<file path="config.mk">
export PLATFORM = ihp-sg13g2
export DESIGN_NAME = rl_ras_err_log
export DESIGN_NICKNAME = d
export VERILOG_FILES = /design/src/rtl/rl_ras_err_log_pkg.sv /design/src/rtl/rl_ras_log_fifo.sv /design/src/rtl/rl_ras_err_log.sv
export SDC_FILE = /design/constraint.sdc
export NUM_CORES = 1
export LEC_CHECK = 0
export BUFFER_PORTS_ARGS = -buffer_cell sg13g2_buf_1
export CORE_AREA = 18 18 234 237
export DETAILED_ROUTE_END_ITERATION = 10
export DIE_AREA = 0 0 252 255
export GPL_TIMING_DRIVEN = 1
export PLACE_DENSITY_LB_ADDON = 0.15
export SETUP_SLACK_MARGIN = 0.3
export SLEW_MARGIN = 20
export SYNTH_ARGS = -nofsm -noshare
export SYNTH_HDL_FRONTEND = slang
export SYNTH_SLANG_ARGS = --single-unit
</file>
<file path="constraint.sdc">
create_clock -name clk -period 2.38 [get_ports clk]
set_clock_uncertainty 0.05 [all_clocks]
set_input_delay 0.357 -clock clk [delete_from_list [all_inputs] [get_ports clk]]
set_output_delay 0.357 -clock clk [all_outputs]
set_load 0.01 [all_outputs]
</file>
<file path="src/rtl/rl_ras_err_log_pkg.sv">
// Shared RAS defines: ECC widths, error source ids, log entry type encoding.
package rl_ras_err_log_pkg;

  localparam int RAS_ECC_SYND_W = 8;
  localparam int RAS_ECC_ADDR_W = 20;

  localparam int NUM_SRC = 5;
  localparam int SRC_W   = 3;
  localparam int TYPE_W  = 2;

  localparam logic [SRC_W-1:0] SRC_ICCM0   = 3'd0;
  localparam logic [SRC_W-1:0] SRC_DCCM_EV = 3'd1;
  localparam logic [SRC_W-1:0] SRC_DCCM_OD = 3'd2;
  localparam logic [SRC_W-1:0] SRC_IC_TAG  = 3'd3;
  localparam logic [SRC_W-1:0] SRC_IC_DATA = 3'd4;

  typedef enum logic [TYPE_W-1:0] {
    RAS_T_NONE = 2'b00,
    RAS_T_SB   = 2'b01,
    RAS_T_DB   = 2'b10,
    RAS_T_ADDR = 2'b11
  } ras_type_e;

  // Address errors outrank double-bit, which outrank single-bit.
  function automatic ras_type_e ras_type_f(input logic addr_err, input logic db_err);
    if (addr_err)    return RAS_T_ADDR;
    else if (db_err) return RAS_T_DB;
    else             return RAS_T_SB;
  endfunction

  function automatic logic [SRC_W-1:0] ras_next_src(input logic [SRC_W-1:0] s);
    return (s == SRC_W'(NUM_SRC - 1)) ? '0 : s + SRC_W'(1);
  endfunction

endpackage

</file>
<file path="src/rtl/rl_ras_log_fifo.sv">
// Small synchronous FIFO for RAS log entries; head is masked to zero when empty.
module rl_ras_log_fifo #(
  parameter int DEPTH = 4,
  parameter int WIDTH = 8
) (
  input  logic                     clk,
  input  logic                     rst_a,
  input  logic                     push_i,
  input  logic [WIDTH-1:0]         data_i,
  input  logic                     pop_i,
  output logic                     valid_o,
  output logic [WIDTH-1:0]         data_o,
  output logic [$clog2(DEPTH):0]   count_o,
  output logic                     full_o
);

  localparam int PTR_W = $clog2(DEPTH);
  localparam int CNT_W = PTR_W + 1;

  logic [WIDTH-1:0] mem_q [DEPTH];
  logic [PTR_W-1:0] wr_q, wr_d, rd_q, rd_d;
  logic [CNT_W-1:0] cnt_q, cnt_d;
  logic             push_ok, pop_ok;

  assign full_o  = (cnt_q == CNT_W'(DEPTH));
  assign valid_o = (cnt_q != '0);
  assign count_o = cnt_q;
  assign push_ok = push_i & ~full_o;
  assign pop_ok  = pop_i & valid_o;
  assign data_o  = valid_o ? mem_q[rd_q] : '0;

  always_comb begin
    wr_d  = push_ok ? wr_q + PTR_W'(1) : wr_q;
    rd_d  = pop_ok  ? rd_q + PTR_W'(1) : rd_q;
    cnt_d = cnt_q;
    unique case ({push_ok, pop_ok})
      2'b10:   cnt_d = cnt_q + CNT_W'(1);
      2'b01:   cnt_d = cnt_q - CNT_W'(1);
      default: cnt_d = cnt_q;
    endcase
  end

  always_ff @(posedge clk or negedge rst_a) begin
    if (!rst_a) begin
      wr_q  <= '0;
      rd_q  <= '0;
      cnt_q <= '0;
    end else begin
      wr_q  <= wr_d;
      rd_q  <= rd_d;
      cnt_q <= cnt_d;
    end
  end

  always_ff @(posedge clk) begin
    if (push_ok) mem_q[wr_q] <= data_i;
  end

endmodule

</file>
<file path="src/rtl/rl_ras_err_log.sv">
// RAS error logger: per-source holding registers, round-robin drain into a log FIFO.
module rl_ras_err_log
  import rl_ras_err_log_pkg::*;
#(
  parameter int DEPTH  = 4,
  parameter int SYND_W = RAS_ECC_SYND_W,
  parameter int ADDR_W = RAS_ECC_ADDR_W
) (
  input  logic                        clk,
  input  logic                        rst_a,
  input  logic [NUM_SRC-1:0]          src_addr_err,
  input  logic [NUM_SRC-1:0]          src_sb_err,
  input  logic [NUM_SRC-1:0]          src_db_err,
  input  logic [NUM_SRC*SYND_W-1:0]   src_synd,
  input  logic [NUM_SRC*ADDR_W-1:0]   src_addr,
  output logic                        log_valid,
  input  logic                        log_ready,
  output logic [SRC_W-1:0]            log_src,
  output logic [TYPE_W-1:0]           log_type,
  output logic [SYND_W-1:0]           log_synd,
  output logic [ADDR_W-1:0]           log_addr,
  output logic [$clog2(DEPTH):0]      log_count,
  output logic                        log_ovf,
  input  logic                        ovf_clr,
  output logic                        hp_err
);

  localparam int ENT_W = SRC_W + TYPE_W + SYND_W + ADDR_W;

  logic [NUM_SRC-1:0] pend_q, pend_d, load, ev;
  ras_type_e          type_q [NUM_SRC];
  logic [SYND_W-1:0]  synd_q [NUM_SRC];
  logic [ADDR_W-1:0]  addr_q [NUM_SRC];
  logic [SRC_W-1:0]   rr_q, rr_d, win, cand;
  logic               win_vld, push, fifo_full, drop;
  logic               ovf_q, ovf_d, hp_q, hp_d;
  logic [ENT_W-1:0]   push_data, head_data;

  assign ev = src_addr_err | src_sb_err | src_db_err;

  // Round-robin search starting at rr_q; only the registered full flag gates the push.
  always_comb begin
    win_vld = 1'b0;
    win     = '0;
    cand    = '0;
    for (int k = 0; k < NUM_SRC; k++) begin
      cand = SRC_W'((int'(rr_q) + k) % NUM_SRC);
      if (!win_vld && pend_q[cand]) begin
        win_vld = 1'b1;
        win     = cand;
      end
    end
    push = win_vld & ~fifo_full;
    rr_d = push ? ras_next_src(win) : rr_q;
  end

  // A new event may replace an entry only when that entry is draining this cycle.
  always_comb begin
    pend_d = pend_q;
    load   = '0;
    drop   = 1'b0;
    hp_d   = 1'b0;
    for (int i = 0; i < NUM_SRC; i++) begin
      if (ev[i]) begin
        if (src_addr_err[i] || src_db_err[i]) hp_d = 1'b1;
        if (!pend_q[i] || (push && win == SRC_W'(i))) begin
          pend_d[i] = 1'b1;
          load[i]   = 1'b1;
        end else begin
          drop = 1'b1;
        end
      end else if (push && win == SRC_W'(i)) begin
        pend_d[i] = 1'b0;
      end
    end
    ovf_d = drop ? 1'b1 : (ovf_clr ? 1'b0 : ovf_q);
  end

  always_ff @(posedge clk or negedge rst_a) begin
    if (!rst_a) begin
      pend_q <= '0;
      rr_q   <= '0;
      ovf_q  <= 1'b0;
      hp_q   <= 1'b0;
    end else begin
      pend_q <= pend_d;
      rr_q   <= rr_d;
      ovf_q  <= ovf_d;
      hp_q   <= hp_d;
    end
  end

  always_ff @(posedge clk) begin
    for (int i = 0; i < NUM_SRC; i++) begin
      if (load[i]) begin
        type_q[i] <= ras_type_f(src_addr_err[i], src_db_err[i]);
        synd_q[i] <= src_synd[i*SYND_W +: SYND_W];
        addr_q[i] <= src_addr[i*ADDR_W +: ADDR_W];
      end
    end
  end

  assign push_data = {win, type_q[win], synd_q[win], addr_q[win]};

  rl_ras_log_fifo #(
    .DEPTH (DEPTH),
    .WIDTH (ENT_W)
  ) u_fifo (
    .clk     (clk),
    .rst_a   (rst_a),
    .push_i  (push),
    .data_i  (push_data),
    .pop_i   (log_ready),
    .valid_o (log_valid),
    .data_o  (head_data),
    .count_o (log_count),
    .full_o  (fifo_full)
  );

  assign {log_src, log_type, log_synd, log_addr} = head_data;
  assign log_ovf = ovf_q;
  assign hp_err  = hp_q;

endmodule

</file>
==> results of run 1 <==
[synthesized netlist by cell type (13+ instances only)]
| cell | number |
|---|---|
| inv_1 | 29 |
| a21oi_1 | 40 |
| mux4_1 | 36 |
| buf_1 | 45 |
| buf_2 | 25 |
| nor2b_1 | 41 |
| dfrbpq_1 | 299 |
| o21ai_1 | 162 |
| and2_1 | 40 |
| mux2_1 | 235 |
| nand2_1 | 150 |
| nor3_1 | 18 |
| a221oi_1 | 13 |
| nand2b_1 | 16 |
| nor2_1 | 29 |
[stage by stage]
step	setup slack (ps)	setup TNS (ps)	instance area (µm²)	instances	hold WS (ps)
floorplan	348	0	28600	1539	212
global placement	15.0	0	30900	1823	221
detailed placement	-18.2	-223	30900	1823	225
CTS	192	0	34000	1899	163
global route	4.52	0	34900	1934	150
finish	129	0	34900	1934	188
[per-layer routing]
metal | vias to the layer above | part of all wire
Metal1 | 5750 | -
Metal2 | 4999 | 0.52
Metal3 | 208 | 0.45
Metal4 | 0 | 0.021
Metal5 | - | 0
[state kept, by name (all words and copies together) (netlist names)]
| register | cells |
|---|---|
| addr_q | 100 |
| u_fifo.rd_q | 2 |
| type_q | 10 |
| u_fifo.mem_q | 132 |
| synd_q | 40 |
| u_fifo.count_o | 3 |
| u_fifo.wr_q | 2 |
| log_ovf | 1 |
| rr_q | 3 |
| hp_err | 1 |
| pend_q | 5 |
[area by class of cell]
type | count | area (µm²)
clock buffers | 50 | 2070
fillers | 1892 | 11600
inverters | 30 | 167
multi-input cells | 832 | 10900
flip-flops and latches | 299 | 14700
tie cells | 282 | 2050
repair buffers | 441 | 5090
[critical path, stage by stage, from the launching register on]
cell and delay, ps:
dfrbpq_2 230, mux2_1 200, mux4_1 200, a221oi_1 90, buf_2 130, o21ai_1 80, a221oi_1 180, o21ai_1 90
buf_2 110, buf_8 90, nor2_2 80, a21oi_2 90, nor2_2 110, buf_8 140, buf_16 90, mux2_1 160
[worst paths after layout]
path,start,to,slack (ps),cells after the start
worst max-delay path,rr_q[0]$_DFFE_PN0P_,synd_q[1][2]$_DFFE_PP_,130,15
worst max register to register,rr_q[0]$_DFFE_PN0P_,synd_q[1][2]$_DFFE_PP_,130,15
max in group asynchronous,rst_a,u_fifo.wr_q[0]$_DFFE_PN0P_,1490,3
worst min-delay path,src_addr[52],addr_q[2][12]$_DFFE_PP_,190,2
min in group asynchronous,rst_a,pend_q[3]$_DFFE_PN0P_,250,1
worst min register to register,u_fifo.mem_q[3][11]$_DFFE_PP_,u_fifo.mem_q[3][11]$_DFFE_PP_,230,2
[repair_timing]
action | 4_1_cts | 5_1_grt
setup buffers | 26 | 35
setup endpoints to repair | 279 | 282
resized for setup | 107 | 73
pin swaps | 65 | 69
[cell families (layout without fill, tap and decap cells)]
family,after synthesis,count (layout),synth area share
AND/OR/NAND/NOR,318,318,0.0977
flip-flops,299,299,0.551
multiplexers,271,271,0.212
AO/OA/AOI/OAI,237,237,0.0867
buffers and inverters,126,521,0.0493
XOR/XNOR,6,6,0.00328
other,1,282,0.000273
==> results.yml, run 1 <==
status:
  status: "completed"
global_route:
  first_global_vias: 11700
  grt_pass1_wl_um: 81900
  grt_max_degree: 9
  busiest_layer: "Metal2"
  grtUsagemetal4: 0
  grt_usage: 0.108
  antenna_found_initial: 0
  grt_use_metal2: 0.262
  gr-total-overflow: 0
  use_metal3: 0.180
cts:
  cts_sinks: 299
  clock_tree.htree_level_count: 3
  cts-buffers-inserted: 47
  cts_tree: "done"
  clk_pin_slew_ps: 30
  clockRootBuffer: "buf_8"
  clk_latency_ps: 310
  clk_path_buf_depth: 3
  postCtsHoldBufs: 0
setup_path:
  critPathKind: "flip-flop to flip-flop"
  cp_data_arrival_time_ps: 2380
  cp.required_ps: 2510
  cp_max_fo: 8
  cp-start-kind: "flip-flop"
  endpoint_kind: "flip-flop"
synth:
  synth_area_leaders: "dfrbpq_1 55%, mux2_1 16%, o21ai_1 5.5%"
  netlist_area_um2: 26600
  ys_seq_area_frac: 0.551
  postSynthCellCount: 1258
  yosysTopAreaCellShare: 0.551
  ys_types: 32
  synthFlopType: "dfrbpq_1"
  yosys.area.top_type: "dfrbpq_1"
  ys_warn_count: 10
  ys_ff_latch: 299
  avgSynthCellArea_um2: 21.1
finish:
  layout_commonest_cell: "buf_1"
  drive_gt1_frac: 0.126
  syn_to_final_growth_pct: 31.2
  antenna_cells: 0
  final_core_util: 0.751
  layout_common_cells: "318 x buf_1, 296 x dfrbpq_1, 282 x tiehi, 231 x mux2_1, 162 x o21ai_1"
  final_nets: 2092
drt:
  drc: 0
  wl_per_cell_um: 28.2
  ant_nets: 0
  totalWireLength_um: 54600
  metal2_length_um: 28600
  drt-initial-drc-count: 558
  wl_metal4_um: 1140
  viasPerCell: 5.67
  dr_total_vias: 11000
  first_pass_iters: 5
  wl_metal3_um: 24800
sta:
  drv_slew: 0
  post-route-period-util: 0.946
  period_minus_slack_ps: 2250
  slew_headroom: 0.874
  rsz0062_at_grt: "yes"
  finalSetupViolations: 0
  finalHoldViolCount: 0
  tightest_slew_ps: 317
  drv_fanout: 0
  fmax_ghz: 0.444
floorplanning:
  tap_cells: 0
  core_region_area_um2: 46400
  die_height_um: 255
  start_util: 0.573
  ios: 198
  die_area_um2: 64300
  die_w_um: 252
  num_rows: 57
placed_design:
  gp_congestion: 0.557
  dp_hpwl_um: 41100
  portBuffers: 197
worst_hold_path:
  hold_path_class: "input port to flip-flop"
run:
  cap_viol_max_count: 0
Power of run 1 is left out: the tool's default activity adds up to more than one toggle a clock period on the data nets, which glitch-free logic cannot reach.
==> inputs of run 2 (changes only) <==
--- a/config.mk
+++ b/config.mk
@@ -6,9 +6,10 @@
 export NUM_CORES = 1
 export LEC_CHECK = 0
 export BUFFER_PORTS_ARGS = -buffer_cell sg13g2_buf_1
-export CORE_AREA = 18 18 234 237
+export CORE_AREA = 18 18 275 202
+export CTS_CLUSTER_SIZE = 4
 export DETAILED_ROUTE_END_ITERATION = 10
-export DIE_AREA = 0 0 252 255
+export DIE_AREA = 0 0 293 220
 export GPL_TIMING_DRIVEN = 1
 export PLACE_DENSITY_LB_ADDON = 0.15
 export SETUP_SLACK_MARGIN = 0.3
==> run 2 against run 1 <==
  * The run now ends with fanout limit, setup timing unresolved
  * Register-to-register slack lost 140 ps
  * Core utilization up 7.9 points
  * Worst setup slack got worse by 140 ps
  * Global-route usage rose by 1.1 points
  * Routed wire length rose by 19%
  * Sequential cell count did not move
  * Count of clock-buffer cells in the layout is 47 higher
==> results.yml, run 2 (synthesized netlist as in run 1, its figures left out) <==
status:
  status: "complete, but fails checks"
  failed_checks: "fanout limit, setup timing"
finish:
  largestRegisters: "u_fifo.mem_q x132, addr_q x100, synd_q x40"
  antenna_cells: 0
  largest_register_ffs: 132
  top_register: "u_fifo.mem_q"
  layout_commonest_cell: "buf_1"
  final_nets: 2182
  layout_common_cells: "308 x buf_1, 295 x dfrbpq_1, 282 x tiehi, 225 x mux2_1, 162 x o21ai_1"
  drive_gt1_frac: 0.184
  syn_to_final_growth_pct: 45.2
floorplanning:
  ios: 198
  die_w_um: 293
  num_rows: 48
  die_height_um: 220
  tap_cells: 0
  start_util: 0.572
  core_region_area_um2: 46500
  die_area_um2: 64500
placed_design:
  dp_hpwl_um: 42600
  gp_congestion: 0.580
  portBuffers: 197
setup_path:
  cp.required_ps: 2600
  critPathKind: "flip-flop to flip-flop"
  r2r_start: "rr_q[0]$_DFFE_PN0P_"
  r2r.worst_path.cells: 14
  cp_data_arrival_time_ps: 2610
  regToRegEndpoint: "addr_q[0][12]$_DFFE_PP_"
  rrSetupSlack_ps: -10
  cp-start-kind: "flip-flop"
  cp_max_fo: 6
  endpoint_kind: "flip-flop"
cts:
  clk_latency_ps: 400
  postCtsHoldBufs: 0
  cts_sinks: 299
  cts-buffers-inserted: 92
  clk_pin_slew_ps: 20
  clk_path_buf_depth: 3
  clock_tree.htree_level_count: 4
  clockRootBuffer: "buf_8"
  cts_tree: "done"
drt:
  dr_total_vias: 12000
  wl_metal3_um: 27500
  drt-initial-drc-count: 934
  ant_nets: 0
  wl_metal4_um: 2780
  first_pass_iters: 5
  totalWireLength_um: 64700
  metal2_length_um: 34200
  drc: 0
  wl_per_cell_um: 31.9
  viasPerCell: 5.91
sta:
  fmax_ghz: 0.418
  fin_tns_setup_ps: -10.2
  finalHoldViolCount: 0
  drv_fanout: 1
  post-route-period-util: 1.00
  slew_headroom: 0.862
  finalSetupViolations: 2
  rsz0062_at_grt: "yes"
  finalWorstSetupSlack_ps: -9.72
  period_minus_slack_ps: 2390
  tightest_slew_ps: 347
  drv_slew: 0
worst_hold_path:
  min_from: "src_synd[2]"
  hold_path_class: "input port to flip-flop"
  min_path_cells: 2
  hold_end: "synd_q[0][2]$_DFFE_PP_"
global_route:
  use_metal3: 0.197
  first_global_vias: 12200
  grtUsagemetal4: 0.00154
  antenna_found_initial: 0
  grt_usage: 0.120
  grt_use_metal2: 0.290
  gr-total-overflow: 0
  grt_max_degree: 17
  grt_pass1_wl_um: 89300
  busiest_layer: "Metal2"
run:
  cap_viol_max_count: 0
run 2: cell count changes in the layout (fill, tap and decap cells not counted), sizes merged:
cell	before	now
inv	30	31
buf	491	583
run 2: worst max-delay path, stage by stage (launching register included):
cell and delay (ps):
dfrbpq_2 230, mux2_1 200, mux4_1 200, a221oi_1 190, o21ai_1 150, a221oi_1 240
o21ai_1 150, buf_2 130, nor2_2 60, buf_2 90, a21oi_2 80, nor2_2 100
buf_8 130, buf_8 90, mux2_1 170
run 2: per-stage QoR:
step / util / setup slack, ps / cell area [µm²] / hold WS [ps] / cells
floorplan: - / 348 / 28600 / 212 / 1539
global route: 0.830 / -78.0 / 38600 / 40.0 / 2027
CTS: 0.801 / 143 / 37200 / 69.1 / 1982
detailed placement: 0.665 / -195 / 30900 / 226 / 1829
finish: 0.830 / -9.72 / 38600 / 92.9 / 2027
global placement: 0.664 / -102 / 30900 / 221 / 1828
run 2: per-layer routing:
metal	vias up	share of wire
Metal1	5952	-
Metal2	5563	0.53
Metal3	453	0.43
Metal4	17	0.043
Metal5	-	0.0028
run 2: how the worst max path moves through the flow:
stage / from / end / slack [ps] / cells after the start
after floorplan: rr_q[0]$_DFFE_PN0P_ / addr_q[2][10]$_DFFE_PP_ / 350 / 16
after global placement: rr_q[0]$_DFFE_PN0P_ / addr_q[0][3]$_DFFE_PP_ / -100 / 13
after detailed placement: rr_q[0]$_DFFE_PN0P_ / addr_q[0][1]$_DFFE_PP_ / -200 / 13
after CTS: rr_q[0]$_DFFE_PN0P_ / synd_q[0][6]$_DFFE_PP_ / 140 / 14
after global routing: rr_q[0]$_DFFE_PN0P_ / addr_q[0][12]$_DFFE_PP_ / -80 / 14
final: rr_q[0]$_DFFE_PN0P_ / addr_q[0][12]$_DFFE_PP_ / -10 / 14
run 2: layout make-up:
cell class | count | area, µm²
inverter | 30 | 165
clock buffer | 97 | 4380
fill | 1425 | 7890
timing repair buffer | 486 | 6420
tie | 282 | 2050
clock inverter | 1 | 5.44
sequential | 299 | 14700
multi-input combinational | 832 | 10900
run 2: repair_timing:
action,4_1_cts,5_1_grt
pin swaps,97,50
gates resized for setup,191,125
gates cloned,0,0
setup buffers,55,45
endpoints found under the setup margin,287,306
Power of run 2 is left out for the same reason.
==> inputs of run 3 (changes only) <==
--- a/config.mk
+++ b/config.mk
@@ -6,10 +6,10 @@
 export NUM_CORES = 1
 export LEC_CHECK = 0
 export BUFFER_PORTS_ARGS = -buffer_cell sg13g2_buf_1
-export CORE_AREA = 18 18 275 202
+export CORE_AREA = 18 18 349 253
 export CTS_CLUSTER_SIZE = 4
 export DETAILED_ROUTE_END_ITERATION = 10
-export DIE_AREA = 0 0 293 220
+export DIE_AREA = 0 0 367 271
 export GPL_TIMING_DRIVEN = 1
 export PLACE_DENSITY_LB_ADDON = 0.15
 export SETUP_SLACK_MARGIN = 0.3
==> constraint.sdc (replaced) <==
create_clock -name clk -period 2.38 [get_ports clk]
set_clock_uncertainty 0.05 [all_clocks]
set_input_delay 0.119 -clock clk [delete_from_list [all_inputs] [get_ports clk]]
set_output_delay 0.119 -clock clk [all_outputs]
set_load 0.01 [all_outputs]
==> run 3 against run 2 <==
  * The flow finishes with violations (fanout limit)
  * Design area increased by 6.0%
  * Critical path depth increased by 3
  * Worst setup slack improved by 150 ps
  * Global-route usage decreased by 3.8 points
  * Sequential cell count unchanged
  * First-iteration DRC count decreased by 57%
  * Fmax increased by 6.6%
  * Register-to-register slack improved by 150 ps
  * Sequential share of layout area decreased by 2.2 points
  * Critical endpoint is now addr_q[2][18]$_DFFE_PP_
==> results.yml, run 3 (synthesized netlist as in run 1, its figures left out) <==
finish:
  syn_to_final_growth_pct: 54.0
  drive_gt1_frac: 0.162
  multi_input_area_um2: 10900
  largest_register_ffs: 132
  final_cells: 2186
  layout_common_cells: "305 x buf_1, 295 x dfrbpq_1, 282 x tiehi, 225 x mux2_1, 162 x o21ai_1"
  fillers: 3996
  antenna_cells: 0
  seq_area_um2: 14700
  largestRegisters: "u_fifo.mem_q x132, addr_q x100, synd_q x40"
  final_nets: 2341
  layout_commonest_cell: "buf_1"
  top_register: "u_fifo.mem_q"
placed_design:
  dp_hpwl_um: 46900
  portBuffers: 197
  dp_cells: 1866
  gp_congestion: 0.510
sta:
  drv_fanout: 1
  post-route-period-util: 0.942
  tightest_slew_ps: 634
  drv_slew: 0
  period_minus_slack_ps: 2240
  finalHoldViolCount: 0
  finalSetupViolations: 0
  slew_headroom: 0.747
  rsz0062_at_grt: "yes"
  fmax_ghz: 0.446
drt:
  dr_total_vias: 11700
  ant_nets: 0
  drt-initial-drc-count: 404
  first_pass_iters: 4
  totalWireLength_um: 62300
  viasPerCell: 5.33
  wl_per_cell_um: 28.5
  drc: 0
worst_hold_path:
  min_path_cells: 4
  hold_path_class: "input port to flip-flop"
run:
  cap_viol_max_count: 0
cts:
  cts-buffers-inserted: 92
  clock_tree.htree_level_count: 4
  clockRootBuffer: "buf_16"
  clk_path_buf_depth: 3
  clk_latency_ps: 320
  cts_sinks: 299
  clk_pin_slew_ps: 20
  cts_tree: "done"
setup_path:
  cpMaxStageDelayCell: "dfrbpq_2"
  crit_path_frequent_cell: "o21ai_1"
  endpoint_kind: "flip-flop"
  critPathKind: "flip-flop to flip-flop"
  cp_max_fo: 8
  r2r.worst_path.cells: 17
  crit_chain: "buf_4 -> nand2b_1 -> buf_1 -> o21ai_1 -> a21o_1 -> o21ai_1 -> a221oi_1 -> buf_1 -> o21ai_1 -> buf_2 -> and2_2 -> a21oi_2 -> nor2_2 -> buf_8 -> buf_16 -> buf_8 -> mux2_1"
  cp_data_arrival_time_ps: 2380
  worst_path_largest_cell_delay_ps: 230
  cp-start-kind: "flip-flop"
  cp.required_ps: 2520
global_route:
  antenna_found_initial: 0
  grt_max_degree: 17
  first_global_vias: 12900
  grt_usage: 0.0813
  grt_pass1_wl_um: 93200
  gr-total-overflow: 0
floorplanning:
  core_region_area_um2: 76300
  num_rows: 61
  ios: 198
  tap_cells: 0
  start_util: 0.349
  die_w_um: 367
  die_height_um: 271
  die_area_um2: 99500
status:
  failed_checks: "fanout limit"
  status: "complete, but fails checks"
[run 3: critical path: cells and delay by family (launching register included)]
family,cells,cell delay (ps)
flip-flops,1,230
buffers and inverters,7,740
AO/OA/AOI/OAI,6,630
AND/OR/NAND/NOR,3,330
multiplexers,1,150
[run 3: timing repair]
item / CTS / global route
setup buffers: 51 / 12
gates resized for setup: 145 / 46
hold buffers: 159 / 0
setup endpoints to repair: 288 / 291
pin swaps: 100 / 47
hold endpoints to repair: 160 / 0
[run 3: per-stage QoR]
| step | cell area (µm²) | setup TNS [ps] | utilization | hold WS [ps] | setup slack (ps) |
|---|---|---|---|---|---|
| detailed placement | 31900 | -14250 | 0.419 | 225 | -197 |
| global placement | 31900 | -2420 | 0.419 | 222 | -62.7 |
| CTS | 40500 | 0 | 0.531 | 9.61 | 152 |
| global route | 40900 | -128 | 0.537 | 49.9 | -14.2 |
| floorplan | 28600 | 0 | - | 166 | 348 |
| finish | 40900 | 0 | 0.537 | 45.8 | 138 |
[run 3: worst paths after layout]
check,to,from,slack [ps]
worst max-delay path,addr_q[2][18]$_DFFE_PP_,rr_q[0]$_DFFE_PN0P_,140
worst min-delay path,type_q[2][0]$_SDFFCE_PP1P_,src_db_err[2],50
worst max register to register,addr_q[2][18]$_DFFE_PP_,rr_q[0]$_DFFE_PN0P_,140
worst min register to register,u_fifo.mem_q[1][0]$_DFFE_PP_,u_fifo.mem_q[1][0]$_DFFE_PP_,230
max in group asynchronous,u_fifo.rd_q[1]$_DFFE_PN0P_,rst_a,1540
min in group asynchronous,hp_err$_DFF_PN0_,rst_a,360
[run 3: final cells by class]
class,instances,share of cell area
repair buffers,645,0.215
multi-input cells,832,0.265
clock inverters,1,0.000133
clock buffers,97,0.107
inverters,30,0.00408
flip-flops and latches,299,0.358
tie cells,282,0.0500
[run 3: layer usage]
layer | global-route usage | vias to the layer above | wire length [µm]
Metal4 | 0.00165 | 2 | 927
Metal2 | 0.180 | 5269 | 31700
Metal5 | 0 | - | 5
Metal3 | 0.146 | 107 | 29700
Metal1 | - | 6272 | -
Power of run 3 is left out for the same reason.
